--- src/rtl/sb_arb_pkg.sv ---
// Shared types for the sideband TX arbiter: FSM states and source encodings.
package sb_arb_pkg;

  typedef enum logic [1:0] {
    IDLE = 2'd0,
    SEND = 2'd1,
    GAP  = 2'd2
  } arb_state_e;

  localparam logic [1:0] SRC_LT  = 2'd0;
  localparam logic [1:0] SRC_ATR = 2'd1;
  localparam logic [1:0] SRC_ATC = 2'd2;

endpackage

--- src/rtl/sb_rsp_timer.sv ---
// AT response tracker: outstanding flag plus a saturating wait counter that
// raises a one-cycle timeout pulse unless the response arrives first.
module sb_rsp_timer #(
  parameter int unsigned RSP_TIMEOUT = 1000
) (
  input  logic sb_clk,
  input  logic rst,
  input  logic set_i,
  input  logic clear_i,
  output logic outstanding_o,
  output logic timeout_o
);

  localparam int unsigned   TW     = $clog2(RSP_TIMEOUT + 1);
  localparam logic [TW-1:0] T_LAST = TW'(RSP_TIMEOUT - 1);
  localparam logic [TW-1:0] T_MAX  = TW'(RSP_TIMEOUT);

  logic          out_q, out_d;
  logic [TW-1:0] tmr_q, tmr_d;
  logic          expire;

  always_comb begin
    expire    = out_q && (tmr_q == T_LAST);
    timeout_o = expire && !clear_i;
    out_d     = out_q;
    tmr_d     = tmr_q;
    if (out_q && (tmr_q != T_MAX)) tmr_d = tmr_q + 1'b1;
    // A response on the expiry cycle wins: the flag clears without a pulse.
    if (out_q && (clear_i || expire)) out_d = 1'b0;
    if (set_i) begin
      out_d = 1'b1;
      tmr_d = '0;
    end
  end

  always_ff @(posedge sb_clk or negedge rst) begin
    if (!rst) begin
      out_q <= 1'b0;
      tmr_q <= '0;
    end else begin
      out_q <= out_d;
      tmr_q <= tmr_d;
    end
  end

  assign outstanding_o = out_q;

endmodule

--- src/rtl/sb_tx_arbiter.sv ---
// Sideband TX arbiter: LT/ATR/ATC share one serializer with an idle gap.
// Define SB_TX_ARB_RR_EN for round-robin between ATR and ATC (LT stays first).
module sb_tx_arbiter
  import sb_arb_pkg::*;
#(
  parameter int unsigned DATA_W      = 64,
  parameter int unsigned IDLE_GAP    = 2,
  parameter int unsigned RSP_TIMEOUT = 1000
) (
  input  logic              sb_clk,
  input  logic              rst,
  input  logic              lane_disable,
  input  logic              lt_req_valid,
  input  logic [DATA_W-1:0] lt_req_data,
  output logic              lt_req_ready,
  input  logic              atr_req_valid,
  input  logic [DATA_W-1:0] atr_req_data,
  output logic              atr_req_ready,
  input  logic              atc_req_valid,
  input  logic [DATA_W-1:0] atc_req_data,
  output logic              atc_req_ready,
  output logic              ser_start,
  output logic [DATA_W-1:0] ser_data,
  output logic [1:0]        ser_src,
  input  logic              ser_done,
  input  logic              at_rsp_rcvd,
  output logic              at_outstanding,
  output logic              at_timeout
);

  localparam int unsigned   GW       = (IDLE_GAP < 2) ? 1 : $clog2(IDLE_GAP);
  localparam logic [GW-1:0] GAP_LOAD = GW'((IDLE_GAP == 0) ? 0 : IDLE_GAP - 1);

  arb_state_e        state_q, state_d;
  logic [GW-1:0]     gap_q, gap_d;
  logic [DATA_W-1:0] data_q, data_d;
  logic [1:0]        src_q, src_d;
  logic              arb_en_q;
  logic              start_q;
  logic              atc_elig;
  logic              win_vld;
  logic [1:0]        win;
  logic [DATA_W-1:0] win_data;
  logic              grant;
  logic              at_set;
`ifdef SB_TX_ARB_RR_EN
  logic              rr_q, rr_d;
`endif

  always_comb begin
    atc_elig = !at_outstanding && !((state_q != IDLE) && (src_q == SRC_ATC));
    win_vld  = 1'b1;
    win      = SRC_LT;
    if (lt_req_valid) win = SRC_LT;
`ifdef SB_TX_ARB_RR_EN
    else if (atr_req_valid && atc_req_valid && atc_elig) win = rr_q ? SRC_ATC : SRC_ATR;
`endif
    else if (atr_req_valid) win = SRC_ATR;
    else if (atc_req_valid && atc_elig) win = SRC_ATC;
    else win_vld = 1'b0;

    case (win)
      SRC_ATR: win_data = atr_req_data;
      SRC_ATC: win_data = atc_req_data;
      default: win_data = lt_req_data;
    endcase
  end

  // The winner is chosen only among valid requesters, so a grant is a handshake.
  assign grant         = (state_q == IDLE) && arb_en_q && !lane_disable && win_vld;
  assign lt_req_ready  = grant && (win == SRC_LT);
  assign atr_req_ready = grant && (win == SRC_ATR);
  assign atc_req_ready = grant && (win == SRC_ATC);

  always_comb begin
    state_d = state_q;
    gap_d   = gap_q;
    data_d  = data_q;
    src_d   = src_q;
    case (state_q)
      IDLE: begin
        if (grant) begin
          state_d = SEND;
          data_d  = win_data;
          src_d   = win;
        end
      end
      SEND: begin
        if (ser_done) begin
          if (IDLE_GAP == 0) begin
            state_d = IDLE;
          end else begin
            state_d = GAP;
            gap_d   = GAP_LOAD;
          end
        end
      end
      GAP: begin
        if (gap_q == '0) state_d = IDLE;
        else             gap_d   = gap_q - 1'b1;
      end
      default: state_d = IDLE;
    endcase
  end

`ifdef SB_TX_ARB_RR_EN
  always_comb begin
    rr_d = rr_q;
    if (grant && (win == SRC_ATR)) rr_d = 1'b1;
    if (grant && (win == SRC_ATC)) rr_d = 1'b0;
  end
`endif

  always_ff @(posedge sb_clk or negedge rst) begin
    if (!rst) begin
      state_q  <= IDLE;
      gap_q    <= '0;
      data_q   <= '0;
      src_q    <= SRC_LT;
      arb_en_q <= 1'b0;
      start_q  <= 1'b0;
`ifdef SB_TX_ARB_RR_EN
      rr_q     <= 1'b0;
`endif
    end else begin
      state_q  <= state_d;
      gap_q    <= gap_d;
      data_q   <= data_d;
      src_q    <= src_d;
      arb_en_q <= 1'b1;
      start_q  <= grant;
`ifdef SB_TX_ARB_RR_EN
      rr_q     <= rr_d;
`endif
    end
  end

  assign at_set = (state_q == SEND) && ser_done && (src_q == SRC_ATC);

  sb_rsp_timer #(
    .RSP_TIMEOUT(RSP_TIMEOUT)
  ) u_rsp_timer (
    .sb_clk       (sb_clk),
    .rst          (rst),
    .set_i        (at_set),
    .clear_i      (at_rsp_rcvd),
    .outstanding_o(at_outstanding),
    .timeout_o    (at_timeout)
  );

  assign ser_start = start_q;
  assign ser_data  = data_q;
  assign ser_src   = src_q;

endmodule

--- config.mk ---
export PLATFORM = ihp-sg13g2
export DESIGN_NAME = sb_tx_arbiter
export DESIGN_NICKNAME = d
export VERILOG_FILES = /design/src/rtl/sb_arb_pkg.sv /design/src/rtl/sb_rsp_timer.sv /design/src/rtl/sb_tx_arbiter.sv
export SDC_FILE = /design/constraint.sdc
export NUM_CORES = 1
export LEC_CHECK = 0
export ABC_CLOCK_PERIOD_IN_PS = 2000
export BUFFER_PORTS_ARGS = -buffer_cell sg13g2_buf_2
export CORE_MARGIN = 35
export CORE_UTILIZATION = 53
export CTS_BUF_LIST = sg13g2_buf_4 sg13g2_buf_8 sg13g2_buf_16
export CTS_CLUSTER_SIZE = 5
export DETAILED_ROUTE_END_ITERATION = 10
export PLACE_DENSITY = 0.88
export SYNTH_ARGS = -nofsm -noshare
export SYNTH_HDL_FRONTEND = slang
export SYNTH_SLANG_ARGS = --single-unit
--- constraint.sdc ---
create_clock -name sb_clk -period 2 [get_ports sb_clk]
set_input_delay 0.5 -clock sb_clk [delete_from_list [all_inputs] [get_ports sb_clk]]
set_output_delay 0.5 -clock sb_clk [all_outputs]
set_load 0.005 [all_outputs]
--- ihp-sg13g2_excerpts/config.mk ---
# From ihp-sg13g2/config.mk (excerpt)
# A value set with ?= is a default, which the design's own settings replace.
export DONT_USE_CELLS += \
sg13g2_lgcp_1 \
sg13g2_sighold \
sg13g2_slgcp_1 \
sg13g2_dfrbp_2
export MIN_ROUTING_LAYER    ?= Metal2
export MAX_ROUTING_LAYER    ?= Metal5
--- ihp-sg13g2_excerpts/tech.lef ---
# From ihp-sg13g2/lef/sg13g2_tech.lef (excerpt)
LAYER Metal2
  TYPE ROUTING ;
  DIRECTION VERTICAL ;
  PITCH 0.48 ;
  WIDTH 0.20 ;
END Metal2
LAYER Metal3
  TYPE ROUTING ;
  DIRECTION HORIZONTAL ;
  PITCH 0.42 ;
  WIDTH 0.20 ;
END Metal3
LAYER Metal4
  TYPE ROUTING ;
  DIRECTION VERTICAL ;
  PITCH 0.48 ;
  WIDTH 0.20 ;
END Metal4
LAYER Metal5
  TYPE ROUTING ;
  DIRECTION HORIZONTAL ;
  PITCH 0.42 ;
  WIDTH 0.20 ;
END Metal5
# From ihp-sg13g2/lef/sg13g2_stdcell.lef (excerpt)
SITE CoreSite
  CLASS CORE ;
  SIZE 0.48 BY 3.78 ;
END CoreSite
--- ihp-sg13g2_excerpts/setRC.tcl ---
# From ihp-sg13g2/setRC.tcl (excerpt)
# Resistance in kohm and capacitance in pF, per um of wire. Final timing uses extracted values instead.
set_layer_rc -layer Metal2 -resistance 2.53519E-03 -capacitance 1.69121E-04
set_layer_rc -layer Metal3 -resistance 1.54329E-03 -capacitance 1.82832E-04
set_layer_rc -layer Metal4 -resistance 6.31424E-04 -capacitance 1.66454E-04
set_layer_rc -layer Metal5 -resistance 6.84051E-04 -capacitance 8.57431E-05
set_wire_rc -signal -resistance 2.07259E-03 -capacitance 1.73072E-04
set_wire_rc -clock -resistance 2.48603E-03 -capacitance 1.44812E-04
--- ihp-sg13g2_excerpts/cells.lib ---
/* Excerpt of the cell library that the flow read, with its values unchanged. It holds, for a
   selection of cell families, the type with the most instances after synthesis. It also covers part
   of the worst setup path after layout. Delay tables are given for some arcs of that path. Further
   tables are examples, with their first few index points only. Everything else is left out. */
/* ihp-sg13g2/lib/sg13g2_stdcell_typ_1p20V_25C.lib */
library (sg13g2_stdcell_typ_1p20V_25C) {
  delay_model : table_lookup;
  capacitive_load_unit (1,pf);
  leakage_power_unit : "1pW";
  time_unit : "1ns";
  voltage_unit : "1V";
  input_threshold_pct_fall : 50;
  input_threshold_pct_rise : 50;
  nom_temperature : 25;
  nom_voltage : 1.2;
  output_threshold_pct_fall : 50;
  output_threshold_pct_rise : 50;
  slew_lower_threshold_pct_fall : 20;
  slew_lower_threshold_pct_rise : 20;
  slew_upper_threshold_pct_fall : 80;
  slew_upper_threshold_pct_rise : 80;
  operating_conditions (sg13g2_stdcell_typ_1p20V_25C) {
    process : 1;
    temperature : 25;
    voltage : 1.2;
  }
  lu_table_template (TIMING_DELAY_7x7ds1) {
    variable_1 : input_net_transition;
    variable_2 : total_output_net_capacitance;
  }
  power_lut_template (passive_POWER_7x1ds1) {
    variable_1 : input_transition_time;
  }
  cell (sg13g2_a21oi_1) {
    area : 9.072;
    cell_leakage_power : 114.477;
    pin (Y) {
      direction : "output";
      function : "!((A1*A2)+B1)";
    }
    pin (A1) {
      direction : "input";
      capacitance : 0.00301392;
    }
    pin (A2) {
      direction : "input";
      capacitance : 0.00304949;
    }
    pin (B1) {
      direction : "input";
      capacitance : 0.00287829;
    }
  }
  cell (sg13g2_buf_2) {
    area : 9.072;
    pin (X) {
      direction : "output";
      function : "A";
      timing () {
        related_pin : "A";
        timing_sense : positive_unate;
        timing_type : combinational;
        cell_rise (TIMING_DELAY_7x7ds1) {
          index_1 ("0.0186, 0.0966, 0.174, 0.3294, 0.6408, 1.263, 2.5074");
          index_2 ("0.001, 0.0468, 0.078, 0.1296, 0.216, 0.36, 0.6");
          values ( \
            "0.0560683, 0.126202, 0.169967, 0.241918, 0.362315, 0.562233, 0.895548", \
            "0.0935084, 0.164723, 0.20844, 0.280341, 0.400506, 0.601202, 0.934418", \
            "0.117733, 0.190429, 0.234213, 0.306203, 0.42641, 0.626761, 0.960431", \
            "0.152792, 0.229717, 0.272788, 0.344359, 0.46425, 0.664215, 0.997503", \
            "0.200937, 0.287749, 0.330368, 0.401223, 0.520785, 0.719891, 1.05289", \
            "0.26609, 0.368462, 0.411913, 0.48229, 0.601108, 0.800279, 1.13212", \
            "0.354724, 0.48041, 0.528316, 0.600564, 0.719995, 0.917843, 1.24889" \
          );
        }
      }
    }
    pin (A) {
      direction : "input";
      capacitance : 0.00261926;
    }
  }
  cell (sg13g2_dfrbpq_1) {
    area : 48.9888;
    cell_leakage_power : 510.516;
    pin (Q) {
      direction : "output";
      function : "IQ";
    }
    pin (CLK) {
      direction : "input";
      capacitance : 0.00276968;
      internal_power () {
        rise_power (passive_POWER_7x1ds1) {
          index_1 ("0.0186, 0.0966, 0.174");
          values ( \
            "0.0110468, 0.0106605, 0.0106869" \
          );
        }
      }
    }
    pin (D) {
      direction : "input";
      capacitance : 0.00141962;
    }
    pin (RESET_B) {
      direction : "input";
      capacitance : 0.00508666;
    }
    ff (IQ,IQN) {
      clear : "RESET_B'";
      clocked_on : "CLK";
      next_state : "D";
    }
  }
  cell (sg13g2_inv_1) {
    area : 5.4432;
    cell_leakage_power : 63.0032;
    pin (Y) {
      direction : "output";
      function : "!(A)";
    }
    pin (A) {
      direction : "input";
      capacitance : 0.00286745;
    }
  }
  cell (sg13g2_nand4_1) {
    area : 10.8864;
    pin (Y) {
      direction : "output";
      function : "!(A*B*C*D)";
      timing () {
        related_pin : "D";
        timing_sense : negative_unate;
        timing_type : combinational;
        cell_fall (TIMING_DELAY_7x7ds1) {
          index_1 ("0.0186, 0.0966, 0.174, 0.3294, 0.6408, 1.263, 2.5074");
          index_2 ("0.001, 0.0234, 0.039, 0.0648, 0.108, 0.18, 0.3");
          values ( \
            "0.0829563, 0.26089, 0.383439, 0.585524, 0.924268, 1.4886, 2.429", \
            "0.108794, 0.289985, 0.412895, 0.615797, 0.954387, 1.51909, 2.45905", \
            "0.1265, 0.313436, 0.436884, 0.639755, 0.978807, 1.54337, 2.48389", \
            "0.15249, 0.354015, 0.480567, 0.684932, 1.02435, 1.58912, 2.53059", \
            "0.187634, 0.422377, 0.557601, 0.77073, 1.11463, 1.68012, 2.62139", \
            "0.228723, 0.531543, 0.685669, 0.918641, 1.28188, 1.86062, 2.80524", \
            "0.284925, 0.693449, 0.885356, 1.15815, 1.56272, 2.18255, 3.1595" \
          );
        }
      }
    }
    pin (A) {
      direction : "input";
      capacitance : 0.00287103;
    }
    pin (B) {
      direction : "input";
      capacitance : 0.00301034;
    }
    pin (C) {
      direction : "input";
      capacitance : 0.00302907;
    }
    pin (D) {
      direction : "input";
      capacitance : 0.00299934;
    }
  }
  cell (sg13g2_nor2b_1) {
    area : 9.072;
    pin (Y) {
      direction : "output";
      function : "!(A+!B_N)";
      timing () {
        related_pin : "B_N";
        timing_sense : positive_unate;
        timing_type : combinational;
        cell_rise (TIMING_DELAY_7x7ds1) {
          index_1 ("0.0186, 0.0966, 0.174, 0.3294, 0.6408, 1.263, 2.5074");
          index_2 ("0.001, 0.0234, 0.039, 0.0648, 0.108, 0.18, 0.3");
          values ( \
            "0.0718906, 0.203199, 0.292994, 0.441362, 0.689935, 1.10338, 1.79305", \
            "0.105429, 0.236985, 0.327056, 0.475574, 0.724119, 1.13847, 1.82787", \
            "0.126989, 0.258726, 0.348764, 0.49739, 0.746092, 1.15988, 1.85035", \
            "0.15766, 0.290193, 0.380441, 0.529099, 0.777586, 1.19165, 1.88131", \
            "0.199678, 0.335331, 0.425212, 0.574097, 0.822785, 1.23694, 1.92687", \
            "0.257633, 0.399417, 0.489182, 0.638048, 0.887326, 1.3009, 1.99071", \
            "0.33249, 0.488753, 0.578974, 0.728364, 0.977157, 1.39116, 2.08124" \
          );
        }
      }
    }
    pin (A) {
      direction : "input";
      capacitance : 0.00292348;
    }
    pin (B_N) {
      direction : "input";
      capacitance : 0.00226593;
    }
  }
}
### The excerpt's cells in the synthesized netlist

Cells by type
* inv_1: count 137, area 745.7 um^2
* a21oi_1: count 132, area 1197.5 um^2
* dfrbpq_1: count 82, area 4017.1 um^2
* buf_2: count 18, area 163.3 um^2
* nor2b_1: count 3, area 27.2 um^2
* nand4_1: count 1, area 10.9 um^2
* other types (21): count 300, area 3379.6 um^2
* all cells: count 673, area 9541.3 um^2

### Worst setup path after layout, arc by arc

Extracted parasitics: loads include the wires, and delays are computed at the effective capacitance, not at the whole load.

* kind: flip-flop to output port
* clock arrival at the launching flip-flop: 0.4543 ns

Arc by arc
* dfrbpq_1: timing arc CLK to Q, edge in and out rise to rise, input wire delay 0.0000 ns, slew at the input 0.0352 ns, fanout 5, output load 0.0194 pF, cell delay 0.2178 ns, arrival at the output 0.6721 ns
* nand4_1: timing arc D to Y, edge in and out rise to fall, input wire delay 0.0002 ns, slew at the input 0.0861 ns, fanout 1, output load 0.0054 pF, cell delay 0.1410 ns, arrival at the output 0.8133 ns
* buf_1: timing arc A to X, edge in and out fall to fall, input wire delay 0.0001 ns, slew at the input 0.1040 ns, fanout 8, output load 0.0419 pF, cell delay 0.1852 ns, arrival at the output 0.9986 ns
* nor3_2: timing arc C to Y, edge in and out fall to rise, input wire delay 0.0002 ns, slew at the input 0.1346 ns, fanout 2, output load 0.0115 pF, cell delay 0.1271 ns, arrival at the output 1.1259 ns
* nor2b_1: timing arc B_N to Y, edge in and out rise to rise, input wire delay 0.0001 ns, slew at the input 0.1184 ns, fanout 1, output load 0.0042 pF, cell delay 0.1306 ns, arrival at the output 1.2566 ns
* buf_2: timing arc A to X, edge in and out rise to rise, input wire delay 0.0000 ns, slew at the input 0.0532 ns, fanout 1, output load 0.0111 pF, cell delay 0.0882 ns, arrival at the output 1.3448 ns

* arrival time: 1.3450 ns
* required time: 1.5000 ns
* slack: 0.1550 ns

==> results.tsv <==
stage	metric	value	unit
final_layout	number of fill cells in the layout	814	
worst_setup_path	WP data required	1500	ps
global_route	Metal4 global-route usage	0.00444	
sta	post-route clock period utilization	0.923	
die	Core Rows	34	
sta	max-fanout violation count	1	
final_layout	synth-to-layout area growth	33.6	%
drt	via/cell ratio	5.83	
global_route	gr ovfl total	0	
synth	ranking of synthesized cells by area	dfrbpq_1 42%, a21oi_1 13%, or3_1 8.8%, inv_1 7.8%, a22oi_1 7.4%	
clocking	worst skew pair latency	460	ps
drt	Via Count	5907	
clocking	CTS tree	done	
die	Core Area	17200	um^2
clocking	Num CTS Buffers	17	
sta	Worst Skew	6.17	ps
worst_setup_path	CP cell instances	nand4_1 > buf_1 > nor3_2 > nor2b_1 > buf_2	
worst_setup_path	startpoint types	flop	
final_layout	Nets	1201	
sta	final-report setup violation count	0	
die	Die ar.	41700	um^2
global_route	wire length of the first global-routing pass	46.1	mm
sta	measured slew at the worst slew-check pin	327	ps
placed_design	Post-DP HPWL	27.2	mm
global_route	Most Crowded Layer GR	Metal2	
placed_design	placed cells	982	
worst_setup_path	Crit path max-delay family	simple AND/OR/NAND/NOR gates	
worst_setup_path	Critical Path AT	1350	ps
drt	drt drc	0	
worst_setup_path	Worst Setup End Kind	primary output	
synth	top cell type's share of synthesized area	0.421	
drt	Initial DRC Count	398	
status	status	finished, violations left	
worst_setup_path	WS Path Type	flop to primary output	
final_layout	fin cells	1013	
global_route	Metal2 GRT Util	0.237	
global_route	Metal3 usage	0.167	
final_layout	# diodes	0	
sta	Fin. Hold Viols	0	
drt	router iterations before antenna repair	5	
die	IO Pins	272	
worst_setup_path	Worst Path Max Fanout	8	
pwr	Cell Pwr Density	550	nW/um^2
synth	post-synth top area cell	dfrbpq_1	
synth	post-synthesis net count	873	
drt	Final ANT Viol Nets	0	
clocking	Bufs on Longest Clock Path	2	
sta	Slew HR	0.870	
worst_setup_path	Max stage delay on crit path	220	ps
synth	cells after synthesis	673	
synth	YS warnings	1	
clocking	clock slew at reported path FFs	40	ps
final_layout	most frequent cells in the layout	281 x buf_2, 151 x inv_1, 132 x a21oi_1, 93 x buf_1, 82 x dfrbpq_1	
synth	Synth Register Bits	82	
worst_setup_path	CP max-delay cell	dfrbpq_1	
die	Tapcell Cnt	0	
synth	total standard cell area after synthesis	9540	um^2
die	Die Y	204	um
flow_run	max-cap viol count	0	
drt	final WL	32.4	mm
clocking	H-tree levels	4	
sta	setup TNS	0	ps
synth	syn avg cell area	14.2	um^2
synth	Netlist cell types	27	
die	Starting Density	0.555	
clocking	clk sinks	82	
global_route	number of global-route vias before repair	5988	
drt	post-DR wirelength/cell	32.0	um
status	failing checks	max-fanout violations	
pwr	Leak Pwr	368	nW
placed_design	GP Congestion	0.623	
placed_design	Port Buffers	271	
pwr	Max VDD drop	7.09	mV
final_layout	commonest non-fill, non-tap cell in the layout	buf_2	
global_route	largest net degree at the start of global routing	17	
synth	post-synthesis sequential area ratio	0.421	
sta	final critical-path required period	1850	ps
sta	f_max	542	MHz
global_route	initial antenna violation count	0	
worst_hold_path	worst hold path class	primary input to flop	
die	Die Wd	204	um
clocking	# hold bufs at CTS	0	
clocking	clock root cell	buf_4	
final_layout	fraction of layout cells with a size suffix above 1	0.297	
worst_setup_path	crit path buf inv count	2	
sta	fin. max-slew vios	0	
global_route	GRT Total Usage	0.100	
sta	RSZ-0062 raised after global routing	false	
==> Yosys cell counts <==
library cell / instances
buf_2: 18
or2_1: 1
dfrbpq_1: 82
nand3b_1: 2
nor2b_1: 3
buf_8: 4
buf_16: 5
nand4_1: 1
a22oi_1: 65
xnor2_1: 7
or3_1: 66
and2_1: 1
tiehi: 1
buf_4: 13
xor2_1: 2
nand2_1: 6
buf_1: 26
inv_1: 137
nor4_2: 1
nor4_1: 1
nand3_1: 3
nand2b_1: 4
nor3_1: 8
nor2_1: 12
a21o_1: 1
a21oi_1: 132
o21ai_1: 71
==> layer usage <==
layer / vias up / wire (um)
Metal1: 2999 / -
Metal2: 2664 / 15800
Metal3: 240 / 14900
Metal4: 4 / 1670
Metal5: - / 22
==> state kept, by name (all words and copies together), names as in the netlist <==
| register | flops |
|---|---|
| arb_en_q | 1 |
| gap_q | 1 |
| ser_data | 64 |
| ser_src | 2 |
| ser_start | 1 |
| state_q | 2 |
| u_rsp_timer.outstanding_o | 1 |
| u_rsp_timer.tmr_q | 10 |
==> stage by stage <==
| step | setup WS, ps | area [um^2] | util | hold slack, ps | power [W] |
|---|---|---|---|---|---|
| after CTS | 78.4 | 12700 | 0.741 | 214 | 0.00704 |
| after floorplan | 570 | 9540 | - | 276 | 0.00431 |
| after global placement | 427 | 11900 | 0.693 | 284 | 0.00515 |
| after global routing | 58.1 | 12800 | 0.741 | 214 | 0.00735 |
| final | 155 | 12800 | 0.741 | 226 | 0.00702 |
| after detailed placement | 404 | 11900 | 0.693 | 287 | 0.00522 |
==> timing repair <==
action | in CTS | in global routing
endpoints found under the setup margin | 0 | 1
setup buffers | 0 | 0
gates resized for setup | 0 | 1
==> layout make-up <==
type / instances / area [um^2] / share of cell area
timing repair buffer: 375 / 3250 / 0.255
clock buffer: 17 / 740 / 0.0580
clock inverter: 14 / 76.2 / 0.00598
tie: 1 / 7.26 / 0.000569
sequential: 82 / 4020 / 0.315
inverter: 137 / 746 / 0.0585
multi-input combinational: 387 / 3920 / 0.307
==> worst paths after layout <==
| path | start | endpoint | slack [ps] | depth (start not counted) |
|---|---|---|---|---|
| max | u_rsp_timer.outstanding_o | at_timeout | 150 | 5 |
| min | ser_done | state_q[0] | 230 | 2 |
| max reg2reg | state_q[0] | ser_data[36] | 520 | 7 |
| min reg2reg | ser_data[4] | ser_data[4] | 300 | 2 |
| max in group asynchronous | rst | u_rsp_timer.tmr_q[8] | 1160 | 3 |
| min in group asynchronous | rst | ser_data[42] | 290 | 1 |
==> cells by family (layout without fill, tap and decap cells) <==
| group | after synthesis | in the layout | synth area share |
|---|---|---|---|
| buf+inv | 203 | 543 | 0.168 |
| flops | 82 | 82 | 0.421 |
| other cells | 1 | 1 | 0.000761 |
| simple gates | 109 | 109 | 0.128 |
| compound gates | 269 | 269 | 0.268 |
| xor+xnor | 9 | 9 | 0.0137 |
==> power by group <==
group | internal (W) | total (W) | switching, W
Sequential | 0.00318 | 0.00347 | 0.000291
Clock | 0.00124 | 0.00180 | 0.000554
Combinational | 0.000806 | 0.00175 | 0.000940
Power figures use the tool's default switching activity.
